--- config.mk ---
export PLATFORM = asap7
export DESIGN_NAME = load_align_unit
export DESIGN_NICKNAME = d
export VERILOG_FILES = /design/src/rtl/load_align_unit.sv
export SDC_FILE = /design/constraint.sdc
export NUM_CORES = 1
export LEC_CHECK = 0
export BUFFER_PORTS_ARGS = -buffer_cell BUFx2_ASAP7_75t_R
export CAP_MARGIN = 5
export CORE_MARGIN = 1
export CORE_UTILIZATION = 38
export CORNER = BC
export CTS_BUF_LIST = BUFx8_ASAP7_75t_R
export DETAILED_ROUTE_END_ITERATION = 8
export PLACE_DENSITY = 0.72
export SKIP_LAST_GASP = 1
export SLEW_MARGIN = 20
export SYNTH_ARGS = -nofsm -noshare
export SYNTH_HDL_FRONTEND = slang
export SYNTH_SLANG_ARGS = --single-unit
export TNS_END_PERCENT = 5
--- constraint.sdc ---
# times in ps, capacitances in fF
create_clock -name clk -period 300 [get_ports clk]
set_input_delay 30 -clock clk [delete_from_list [all_inputs] [get_ports clk]]
set_output_delay 30 -clock clk [all_outputs]
set_load 3 [all_outputs]
--- src/rtl/load_align_unit.sv ---
// MEM-stage load unit: word-aligned bus master with alignment check,
// byte/halfword/word extraction and a registered, backpressured result.
module load_align_unit #(
    parameter int unsigned DATA_W     = 32,
    parameter int unsigned ADDR_W     = 32,
    parameter bit          BIG_ENDIAN = 1'b1
) (
    input  logic              clk,
    input  logic              rst,
    input  logic              ld_valid,
    input  logic [7:0]        ld_op,
    input  logic [ADDR_W-1:0] ld_addr,
    output logic              ld_ready,
    output logic              mem_req,
    output logic [ADDR_W-1:0] mem_addr,
    input  logic              mem_addr_ok,
    input  logic [DATA_W-1:0] mem_rdata,
    input  logic              mem_data_ok,
    output logic              res_valid,
    input  logic              res_ready,
    output logic [31:0]       res_data,
    output logic              res_adel,
    output logic [ADDR_W-1:0] res_badvaddr,
    input  logic              flush,
    output logic              stall
);

    localparam int unsigned NBYTES = DATA_W / 8;
    localparam int unsigned OFF_W  = $clog2(NBYTES);
    localparam logic [ADDR_W-1:0] OFF_MASK = ADDR_W'(NBYTES - 1);

    localparam logic [7:0] EXE_LB_OP  = 8'b1110_0000;
    localparam logic [7:0] EXE_LBU_OP = 8'b1110_0100;
    localparam logic [7:0] EXE_LH_OP  = 8'b1110_0001;
    localparam logic [7:0] EXE_LHU_OP = 8'b1110_0101;
    localparam logic [7:0] EXE_LW_OP  = 8'b1110_0011;

    typedef enum logic [2:0] {
        IDLE,
        ADDR,
        DATA,
        DRAIN,
        RESP
    } state_t;

    state_t            state, state_nxt;
    logic [7:0]        op_q, op_nxt;
    logic [ADDR_W-1:0] addr_q, addr_nxt;
    logic [31:0]       data_q, data_nxt;
    logic              adel_q, adel_nxt;
    logic [ADDR_W-1:0] bad_q, bad_nxt;

    logic              accept;
    logic              misaligned;
    logic [7:0]        lanes [NBYTES];
    logic [OFF_W-1:0]  off;
    logic [7:0]        b0, b1, b2, b3;
    logic [15:0]       half;
    logic [31:0]       word;
    logic [31:0]       extracted;

    // Unrecognised ops fall through to the word rule.
    function automatic logic is_misaligned(input logic [7:0] op, input logic [1:0] a);
        case (op)
            EXE_LB_OP, EXE_LBU_OP: return 1'b0;
            EXE_LH_OP, EXE_LHU_OP: return a[0];
            EXE_LW_OP:             return |a;
            default:               return |a;
        endcase
    endfunction

    for (genvar k = 0; k < NBYTES; k++) begin : g_lane
        if (BIG_ENDIAN) begin : g_be
            assign lanes[k] = mem_rdata[DATA_W-1-8*k -: 8];
        end else begin : g_le
            assign lanes[k] = mem_rdata[8*k +: 8];
        end
    end

    assign off = addr_q[OFF_W-1:0];

    always_comb begin
        b0 = lanes[off];
        b1 = lanes[off + OFF_W'(1)];
        b2 = lanes[off + OFF_W'(2)];
        b3 = lanes[off + OFF_W'(3)];
        if (BIG_ENDIAN) begin
            half = {b0, b1};
            word = {b0, b1, b2, b3};
        end else begin
            half = {b1, b0};
            word = {b3, b2, b1, b0};
        end
        case (op_q)
            EXE_LB_OP:  extracted = {{24{b0[7]}}, b0};
            EXE_LBU_OP: extracted = {{24{1'b0}}, b0};
            EXE_LH_OP:  extracted = {{16{half[15]}}, half};
            EXE_LHU_OP: extracted = {{16{1'b0}}, half};
            default:    extracted = word;
        endcase
    end

    assign accept     = ld_valid && (state == IDLE) && !flush;
    assign misaligned = is_misaligned(ld_op, ld_addr[1:0]);

    always_comb begin
        state_nxt = state;
        op_nxt    = op_q;
        addr_nxt  = addr_q;
        data_nxt  = data_q;
        adel_nxt  = adel_q;
        bad_nxt   = bad_q;
        ld_ready  = (state == IDLE);
        stall     = (state != IDLE);
        mem_req   = (state == ADDR);
        res_valid = (state == RESP);

        case (state)
            IDLE: begin
                if (accept) begin
                    op_nxt   = ld_op;
                    addr_nxt = ld_addr;
                    if (misaligned) begin
                        state_nxt = RESP;
                        data_nxt  = '0;
                        adel_nxt  = 1'b1;
                        bad_nxt   = ld_addr;
                    end else begin
                        state_nxt = ADDR;
                    end
                end
            end
            ADDR: begin
                // An accepted request must still have its data consumed.
                if (mem_addr_ok) begin
                    state_nxt = flush ? DRAIN : DATA;
                end else if (flush) begin
                    state_nxt = IDLE;
                end
            end
            DATA: begin
                if (mem_data_ok) begin
                    if (flush) begin
                        state_nxt = IDLE;
                    end else begin
                        state_nxt = RESP;
                        data_nxt  = extracted;
                        adel_nxt  = 1'b0;
                        bad_nxt   = '0;
                    end
                end else if (flush) begin
                    state_nxt = DRAIN;
                end
            end
            DRAIN: begin
                if (mem_data_ok) begin
                    state_nxt = IDLE;
                end
            end
            RESP: begin
                if (res_ready || flush) begin
                    state_nxt = IDLE;
                    adel_nxt  = 1'b0;
                    bad_nxt   = '0;
                end
            end
            default: state_nxt = IDLE;
        endcase
    end

    always_ff @(posedge clk or posedge rst) begin
        if (rst) begin
            state  <= IDLE;
            op_q   <= '0;
            addr_q <= '0;
            data_q <= '0;
            adel_q <= 1'b0;
            bad_q  <= '0;
        end else begin
            state  <= state_nxt;
            op_q   <= op_nxt;
            addr_q <= addr_nxt;
            data_q <= data_nxt;
            adel_q <= adel_nxt;
            bad_q  <= bad_nxt;
        end
    end

    assign mem_addr     = addr_q & ~OFF_MASK;
    assign res_data     = data_q;
    assign res_adel     = adel_q;
    assign res_badvaddr = bad_q;

endmodule

# Yosys cells after proc, flatten, opt, wreduce, memory -nomap -nowiden
# Index checks and enable logic that the tools add are counted.
[totals]
ff_bits = 108
input_bits = 79
[op_classes]
eq_ne = 20
n_mux = 42
n_bitwise = 4
n_addsub = 3
reduce_logical = 15
magnitude_cmp = 4
[ops]
columns = ["cell", "n"]
rows = [
  ["$mux 32", 9],
  ["$pmux 32 s4", 1],
  ["$pmux 32 s3", 1],
  ["$bmux 8 s2", 4],
  ["$eq 8x8->1 const B", 8],
  ["$mux 8", 8],
  ["$pmux 32 s2", 1],
  ["$mux 3", 9],
  ["$pmux 3 s5", 1],
  ["$ge 3x3->1 const B", 4],
  ["$not 2->3", 4],
  ["$reduce_and 5->1", 2],
  ["$eq 3x2->1 const B", 2],
  ["$mux 1", 6],
  ["$ne 2x1->1 const B", 3],
  ["$ne 2x2->1 const B", 3],
  ["$reduce_and 6->1", 1],
  ["$reduce_bool 3->1", 2],
  ["$reduce_or 2->1", 3],
  ["$add 2x2->2 const B", 2],
  ["$eq 3x1->1 const B", 1],
  ["$eq 3x3->1 const B", 1],
  ["$logic_not 3->1", 1],
  ["$ne 3x1->1 const B", 1],
  ["other kinds (9)", 10],
]

# Logic depth before layout (Yosys ltp)
# Gate-level depths: netlist of run 1.
[logic_depth]
word_depth = 9
ltp_mapped = 9
mapped_depth_nobuf = 6

# Worst setup path before layout of run 1
# OpenSTA, ideal clock, no wires.
[synth_path]
path_type = "reg2reg"
startpoint = "register state[1]"
endpoint = "register data_q[0] (netlist: res_data[0])"
path_buffers = 3
path_stages_with_launch = 9
t_arrival_ps = 184.1
synth_period_minus_slack_ps = 199.7
slack_ps = 100.3
cell_sequence = "DFFASRHQNx1 > BUFx3 > INVx3 > OA21x2 > OA211x2 > AND2x4 > BUFx12f > BUFx12f > OAI22x1"
[synth_via]
elab_chain_len = 5
[synth_rtl]
columns = ["element", "line_no", "rtl"]
rows = [
  ["start: declaration", "46", "state_t state, state_nxt;"],
  ["start signal: assignment", "180", "state <= state_nxt;"],
  ["$logic_not 3->1", "103, 118", ""],
  ["$logic_and 1x1->1 (2 in a row)", "103", "assign accept = ld_valid && (state == IDLE) && !flush;"],
  ["$ne 2x1->1 (no source line)", "-", ""],
  ["$reduce_and 5->1 (no source line)", "-", ""],
  ["end signal: assignment", "183", "data_q <= data_nxt;"],
  ["end: declaration", "49", "logic [31:0] data_q, data_nxt;"],
]
# Several ways; a longest one is shown, not always the timed one.
# A chain may end at the register's enable or synchronous reset.

# Worst setup path after layout of run 1
[layout_path]
startpoint = "register state[1]"
endpoint = "register bad_q[21] (netlist: res_badvaddr[21])"
[layout_via]
elab_chain_len = 5
[layout_rtl]
columns = ["element", "line_no", "rtl"]
rows = [
  ["$logic_not 3->1", "103, 118", ""],
  ["$logic_and 1x1->1 (2 in a row)", "103", ""],
  ["$ne 2x1->1 (no source line)", "-", ""],
  ["$reduce_and 6->1 (no source line)", "-", ""],
  ["end signal: assignment", "185", "bad_q <= bad_nxt;"],
  ["end: declaration", "51", "logic [ADDR_W-1:0] bad_q, bad_nxt;"],
]
# Several ways; a longest one is shown, not always the timed one.

==> results of run 1 <==
[tightest hold or removal path, cell delays in order]
cell   delay (ps)
BUFx2          10
BUFx2          13
INVx2          16
[synth_stat cells (all sizes together)]
| master | number | share of area [%] |
|---|---|---|
| INV | 139 | 6.5 |
| DFFASRHQN | 108 | 44 |
| BUF | 78 | 7.2 |
| OA21 | 74 | 8.0 |
| NAND2 | 49 | 4.7 |
| OA211 | 44 | 5.5 |
| OR2 | 37 | 3.4 |
| AO22 | 31 | 4.8 |
| AO21 | 30 | 2.8 |
| OAI22 | 25 | 3.9 |
| OR3 | 10 | 0.93 |
| OA222 | 8 | 1.5 |
| AO32 | 7 | 0.87 |
| AOI211 | 7 | 1.3 |
| OAI21 | 7 | 0.87 |
| AND3 | 5 | 0.60 |
| OR4 | 4 | 0.45 |
| AND2 | 3 | 0.40 |
| NOR2 | 3 | 0.28 |
| AND5 | 2 | 0.25 |
| NAND3 | 2 | 0.48 |
| OA31 | 2 | 0.47 |
| OR5 | 2 | 0.25 |
| AND4 | 1 | 0.11 |
| AO221 | 1 | 0.16 |
| AO31 | 1 | 0.25 |
| AOI21 | 1 | 0.12 |
| NOR3 | 1 | 0.17 |
| TIEHI | 1 | 0.047 |
| TIELO | 1 | 0.047 |
| XNOR2 | 1 | 0.17 |
[layer usage]
metal  up-vias  part of all wire, %  track usage (%)
M2        3843                   36             17.9
M1        2690                    -                -
M5           0                  6.2             3.41
M3         507                   48             15.9
M7           -                    0                0
M6           0                    0                0
M4         144                  9.2             2.68
[power by group through the flow]
stage	logic (mW)	registers [mW]	clock network, mW
3_3_place_gp	2.09	1.10	0
3_5_place_dp	2.10	1.10	0
6_report	2.11	1.09	0.394
4_1_cts	2.12	1.09	0.397
5_1_grt	2.20	1.10	0.412
2_1_floorplan	1.84	1.06	0
[how the worst min path moves through the flow]
| stage | to | cells after the start |
|---|---|---|
| global route | res_badvaddr[0] | 2 |
| finish | addr_q[23] | 3 |
| CTS | op_q[3] | 2 |
| global placement | res_data[16] | 1 |
| floorplan | res_badvaddr[0] | 1 |
| detailed placement | res_data[16] | 1 |
[kinds of logic (layout without fill, tap and decap cells)]
logic type	after synthesis	count (layout)	share of synthesized area [%]
AOI/OAI and AO/OA	238	238	30.4
other	2	110	0.0930
buffers and inverters	217	381	13.7
DFF	108	108	43.5
xor gates and xnor gates	1	1	0.171
and+or+nand+nor	119	119	12.0
[registers in the layout, indices dropped and copies added, names as in the netlist]
register	cells
res_badvaddr	32
res_data	32
res_adel	1
state	3
addr_q	32
op_q	8
[area by class of cell]
type	count	area, um^2	share of cell area (%)
Multi-Input combinational cell	358	40.1	34.9
Tie cell	110	4.81	4.18
Tap cell	114	3.32	2.89
Inverter	139	6.15	5.35
Clock inverter	7	1.46	1.27
Timing Repair Buffer	226	16.7	14.5
Clock buffer	9	1.57	1.37
Sequential cell	108	40.9	35.6
[stage by stage]
stage	cell area (um^2)	cells	hold slack (ps)
final	115	1071	1.10
after global routing	115	1071	0.217
after CTS	115	1068	0.174
after detailed placement	109	1016	38.5
after global placement	109	1016	38.4
after floorplan	98.8	793	31.8
[layout by cell type (no fill, tap or decap), types with 2 or more instances in the layout]
| cell type | instances |
|---|---|
| AND2x4 | 2 |
| AND3x1 | 3 |
| AND5x1 | 2 |
| AO21x1 | 30 |
| AO22x1 | 2 |
| AO22x2 | 29 |
| AO32x1 | 7 |
| AOI211x1 | 7 |
| BUFx2 | 216 |
| BUFx3 | 9 |
| BUFx8 | 9 |
| CKINVDCx8 | 3 |
| DFFASRHQNx1 | 108 |
| INVx1 | 136 |
| INVx3 | 2 |
| INVx5 | 3 |
| NAND2x1 | 47 |
| NAND2x2 | 2 |
| NOR2x1 | 3 |
| OA211x2 | 44 |
| OA21x2 | 74 |
| OA222x2 | 8 |
| OA31x2 | 2 |
| OAI21x1 | 7 |
| OAI22x1 | 25 |
| OR2x2 | 37 |
| OR3x1 | 10 |
| OR4x1 | 3 |
| OR5x1 | 2 |
| TIEHIx1 | 108 |
| TIELOx1 | 2 |
==> flow_metrics.tcl, run 1 <==
set metrics [dict create \
    final_antenna_net_count 0 \
    slew_headroom_pct 53.6 \
    fin_crit_sh_pct 84.7 \
    grt_use_total_pct 8.11 \
    synth_area_um2 94.1 \
    p_int_mw 2.13 \
    io_buffers 177 \
    r2r_slack_ps 46 \
    dp_worst_setup_slack_ps 55.5 \
    syn_inst 685 \
    coreArea_um2 241 \
    start_kind "flip-flop" \
    root_buffer "BUFx8" \
    drt_iter0_drc 176 \
    avgSynthCellArea_um2 0.137 \
    setup_viol 0 \
    cts_resized 0 \
    fill_cells 1258 \
    fmax_mhz 3930 \
    finClkSkew_ps 3.52 \
    p_clk_share_pct 11.0 \
    critPathArrivalTime_ps 295 \
    synth_seq_area_share_pct 43.5 \
    first_pass_iters 4 \
    die_w_um 17.7 \
    vias 7184 \
    die_area_um2 314 \
    nets 1031 \
    rsz0062_at_grt "false" \
    finish.utilization_pct 47.7 \
    wl_m3_um 1040 \
    cts_buffers 9 \
    crit_path_end "res_badvaddr[21]" \
    crit_start "state[1]" \
    clock-sinks 108 \
    wirelength_um 2160 \
    postCtsSetupRepairBufs 0 \
    slowest_stage "DFFASRHQNx1" \
    worst_pin_slew_ps 148 \
    leakage_nw 53.2 \
    worstRegToRegCells 5 \
    fin_setup_tns_ps 0 \
    fp-row-count 57 \
    crit_path_max_incr_delay_ps 76 \
    cp.required_ps 340 \
    cts_hold_buf 36 \
    cts_tree "done" \
    crit_cells 5 \
    vdd_drop_max_mv 7.65 \
    cts.path.max_buffers 2 \
    grt_max_degree 57 \
    start_util_pct 39.0 \
    grt_pass1_vias 6460 \
    hp-class "in2async" \
    routed_via_density 6.71 \
    switching_share_pct 40.7 \
    wl_per_cell_um 2.01 \
    hold_viol 0 \
    endpoint_kind "flip-flop" \
    critPathBufInv 1 \
    areaGrowthSynthToFinish_pct 22.3 \
    slew_violations 0 \
    grt_pass1_wl_um 3310 \
    p_comb_share_pct 58.8 \
    route.detailed.drc 0 \
    maxCapViolCount 0 \
    grt_remaining_overflow 0 \
    path_clk_slew_ps 18 \
    clock_latency_ps 44 \
    die_h_um 17.7 \
    cts_max_level 3 \
    seqPwrFrac_pct 30.3 \
    fin_crit_ps 254 \
    ys_types 43 \
    r2r-start "state[1]" \
    dpl.hpwl_um 1610 \
    p_total_mw 3.59 \
    power_switching_mw 1.46 \
    yosysWarnings 1 \
    rr_endpoint "res_badvaddr[21]" \
    pwr_density_cell_nw_per_um2 31200 \
    path_class "reg2reg" \
    insertedDiodeCount 0 \
    critical_path.cell_chain "NAND2x2 > INVx3 > AND3x2 > AND3x4 > AO22x2" \
    run_status "completed" \
    gp_routability_congestion 0.554 \
    ioPinCount 180 \
    worst_slack_ps 45.8 \
    dr_wl_m4_um 198 \
    cp_max_fo 32 \
    m2_length_um 786 \
    crit_family "simple AND/OR/NAND/NOR gates" \
    yosys_register_bits 108 \
    drive_gt1_share_pct 47.0 \
]
(Power assumes the default switching activity.)
==> run 2: changes to the inputs <==
Settings changed: ABC_AREA set to 1, PLACE_DENSITY 0.72 to 0.73.
Clock period 300 ps to 220 ps, I/O delays scaled along.
==> flow_metrics.tcl, run 2 <==
set metrics [dict create \
    critPathBufInv 2 \
    hp-class "in2reg" \
    cts_tree "done" \
    clock_latency_ps 44 \
    grt_pass1_wl_um 3810 \
    grt_pass1_vias 7545 \
    cp_max_fo 28 \
    yosys_register_bits 108 \
    vias 8075 \
    run_status "completed" \
    cts_buffers 9 \
    synth_flop_cell "DFFASRHQNx1" \
    worst_pin_slew_ps 92.6 \
    worstRegToRegCells 8 \
    cts.path.max_buffers 2 \
    die_h_um 19.0 \
    critical_path.cell_chain "NAND2x2 > NOR2x2 > NAND2x1 > INVx1 > AOI21x1 > NAND3x1 > BUFx6f > OAI21x1" \
    postSynth.asyncResetShare_pct 100 \
    design_area_um2 135 \
    pwr_density_cell_nw_per_um2 38800 \
    drt_iter0_drc 182 \
    fin_setup_tns_ps 0 \
    yosys.area.top_type_share_pct 37.1 \
    critPathArrivalTime_ps 245 \
    grt_max_degree 68 \
    grt_remaining_overflow 0 \
    vdd_drop_max_mv 11.3 \
    slew_violations 0 \
    placedCellCount 1222 \
    instances_no_fill 1282 \
    first_pass_iters 4 \
    setup_viol 0 \
    path_clk_slew_ps 17 \
    rsz0062_at_grt "true" \
    maxCapViolCount 0 \
    die_area_um2 363 \
    final_cell_mix "BUFx2 (216), NAND2x1 (188), OAI21x1 (162)" \
    areaGrowthSynthToFinish_pct 22.0 \
    clock-sinks 108 \
    root_buffer "BUFx8" \
    yosysWarnings 1 \
    final_common_cell "BUFx2" \
    gp_routability_congestion 0.539 \
    synthTopCellsByCount "NAND2x1 (188), OAI21x1 (162), INVx1 (126)" \
    ys_top_cells_by_area "DFFASRHQNx1 (37%), OAI21x1 (17%), NAND2x1 (15%)" \
    endpoint_kind "flip-flop" \
    synth_area_um2 110 \
    m2_length_um 904 \
    finClkSkew_ps 3.88 \
    rr_endpoint "res_data[13]" \
    drive_gt1_share_pct 28.1 \
    hold_start "ld_addr[0]" \
    fin_crit_sh_pct 98.7 \
    start_kind "flip-flop" \
    path_class "reg2reg" \
    fp-row-count 62 \
    fmax_mhz 4610 \
    wirelength_um 2390 \
    hold-path-endpoint "addr_q[0]" \
    coreArea_um2 285 \
    slowest_stage "DFFASRHQNx1" \
    hold_viol 0 \
    die_w_um 19.0 \
    crit_family "simple AND/OR/NAND/NOR gates" \
    place_area_um2 128 \
    fin_crit_ps 217 \
    ys_types 30 \
    cp.required_ps 248 \
    synth_seq_area_share_pct 37.1 \
    synth_area_leader_cell "DFFASRHQNx1" \
    dpl.hpwl_um 1860 \
    hold_depth 2 \
    wl_m3_um 1170 \
    slew_headroom_pct 71.1 \
    nets 1232 \
    insertedDiodeCount 0 \
    wl_per_cell_um 1.87 \
    syn_inst 867 \
    dr_wl_m4_um 213 \
    ioPinCount 180 \
    io_buffers 177 \
    route.detailed.drc 0 \
    grt_use_total_pct 8.10 \
    routed_via_density 6.30 \
    crit_path_max_incr_delay_ps 58 \
    p_total_mw 5.23 \
    r2r-start "state[1]" \
    yosysMostFrequentCell "NAND2x1" \
    final_antenna_net_count 0 \
    avgSynthCellArea_um2 0.127 \
    r2r_slack_ps 3 \
    cts_max_level 3 \
    start_util_pct 38.8 \
    leakage_nw 68.0 \
]
run 2: cell families after synthesis:
kind of cell / count (synthesis) / synth area share [%]
simple gates: 282 / 24.1
buf+inv: 211 / 11.5
compound gates: 263 / 27.2
xor+xnor: 1 / 0.145
other cells: 2 / 0.0792
flops: 108 / 37.1
run 2: metal layers:
layer	global-route usage (%)	part of all wire [%]
M7	0	0
M6	0	0
M5	2.51	4.4
M4	2.33	8.9
M3	16.2	49
M2	18.6	38
run 2: how the worst max path moves through the flow:
stage	cells after the start	slack [ps]	endpoint	start
after floorplan	9	15	res_badvaddr[0]	state[2]
after global placement	8	13	res_data[21]	state[0]
after detailed placement	8	11	res_badvaddr[12]	state[0]
after CTS	8	7	res_badvaddr[12]	state[0]
after global routing	9	-3	res_badvaddr[6]	state[1]
final	8	3	res_data[13]	state[1]
run 2: power breakdown:
group | leakage (nW) | internal [mW] | switching [mW]
logic | 53.9 | 1.26 | 2.19
registers | 12.2 | 1.11 | 0.171
clock network | 1.91 | 0.210 | 0.287
total | 68.0 | 2.58 | 2.65
run 2: metrics by stage:
step	hold slack (ps)	setup WS, ps	utilization [%]
floorplan	25.7	15.3	-
global placement	39.3	13.4	45.1
detailed placement	39.1	11.0	45.1
CTS	0.282	7.44	47.1
global route	0.756	-3.04	47.3
finish	0.572	2.86	47.3
run 2: timing repair:
item / CTS / global route
hold endpoints to repair: 90 / 0
setup endpoints to repair: 0 / 23
setup buffers: 0 / 4
resized for setup: 0 / 0
hold buffers: 39 / 0
run 2: layout make-up:
type,count,area (um^2)
fill,1449,150
multi-input combinational,546,56.7
sequential,108,40.9
timing repair buffer,247,19.9
inverter,131,5.85
tie,110,4.81
tap,124,3.62
clock buffer,9,1.57
clock inverter,7,1.27
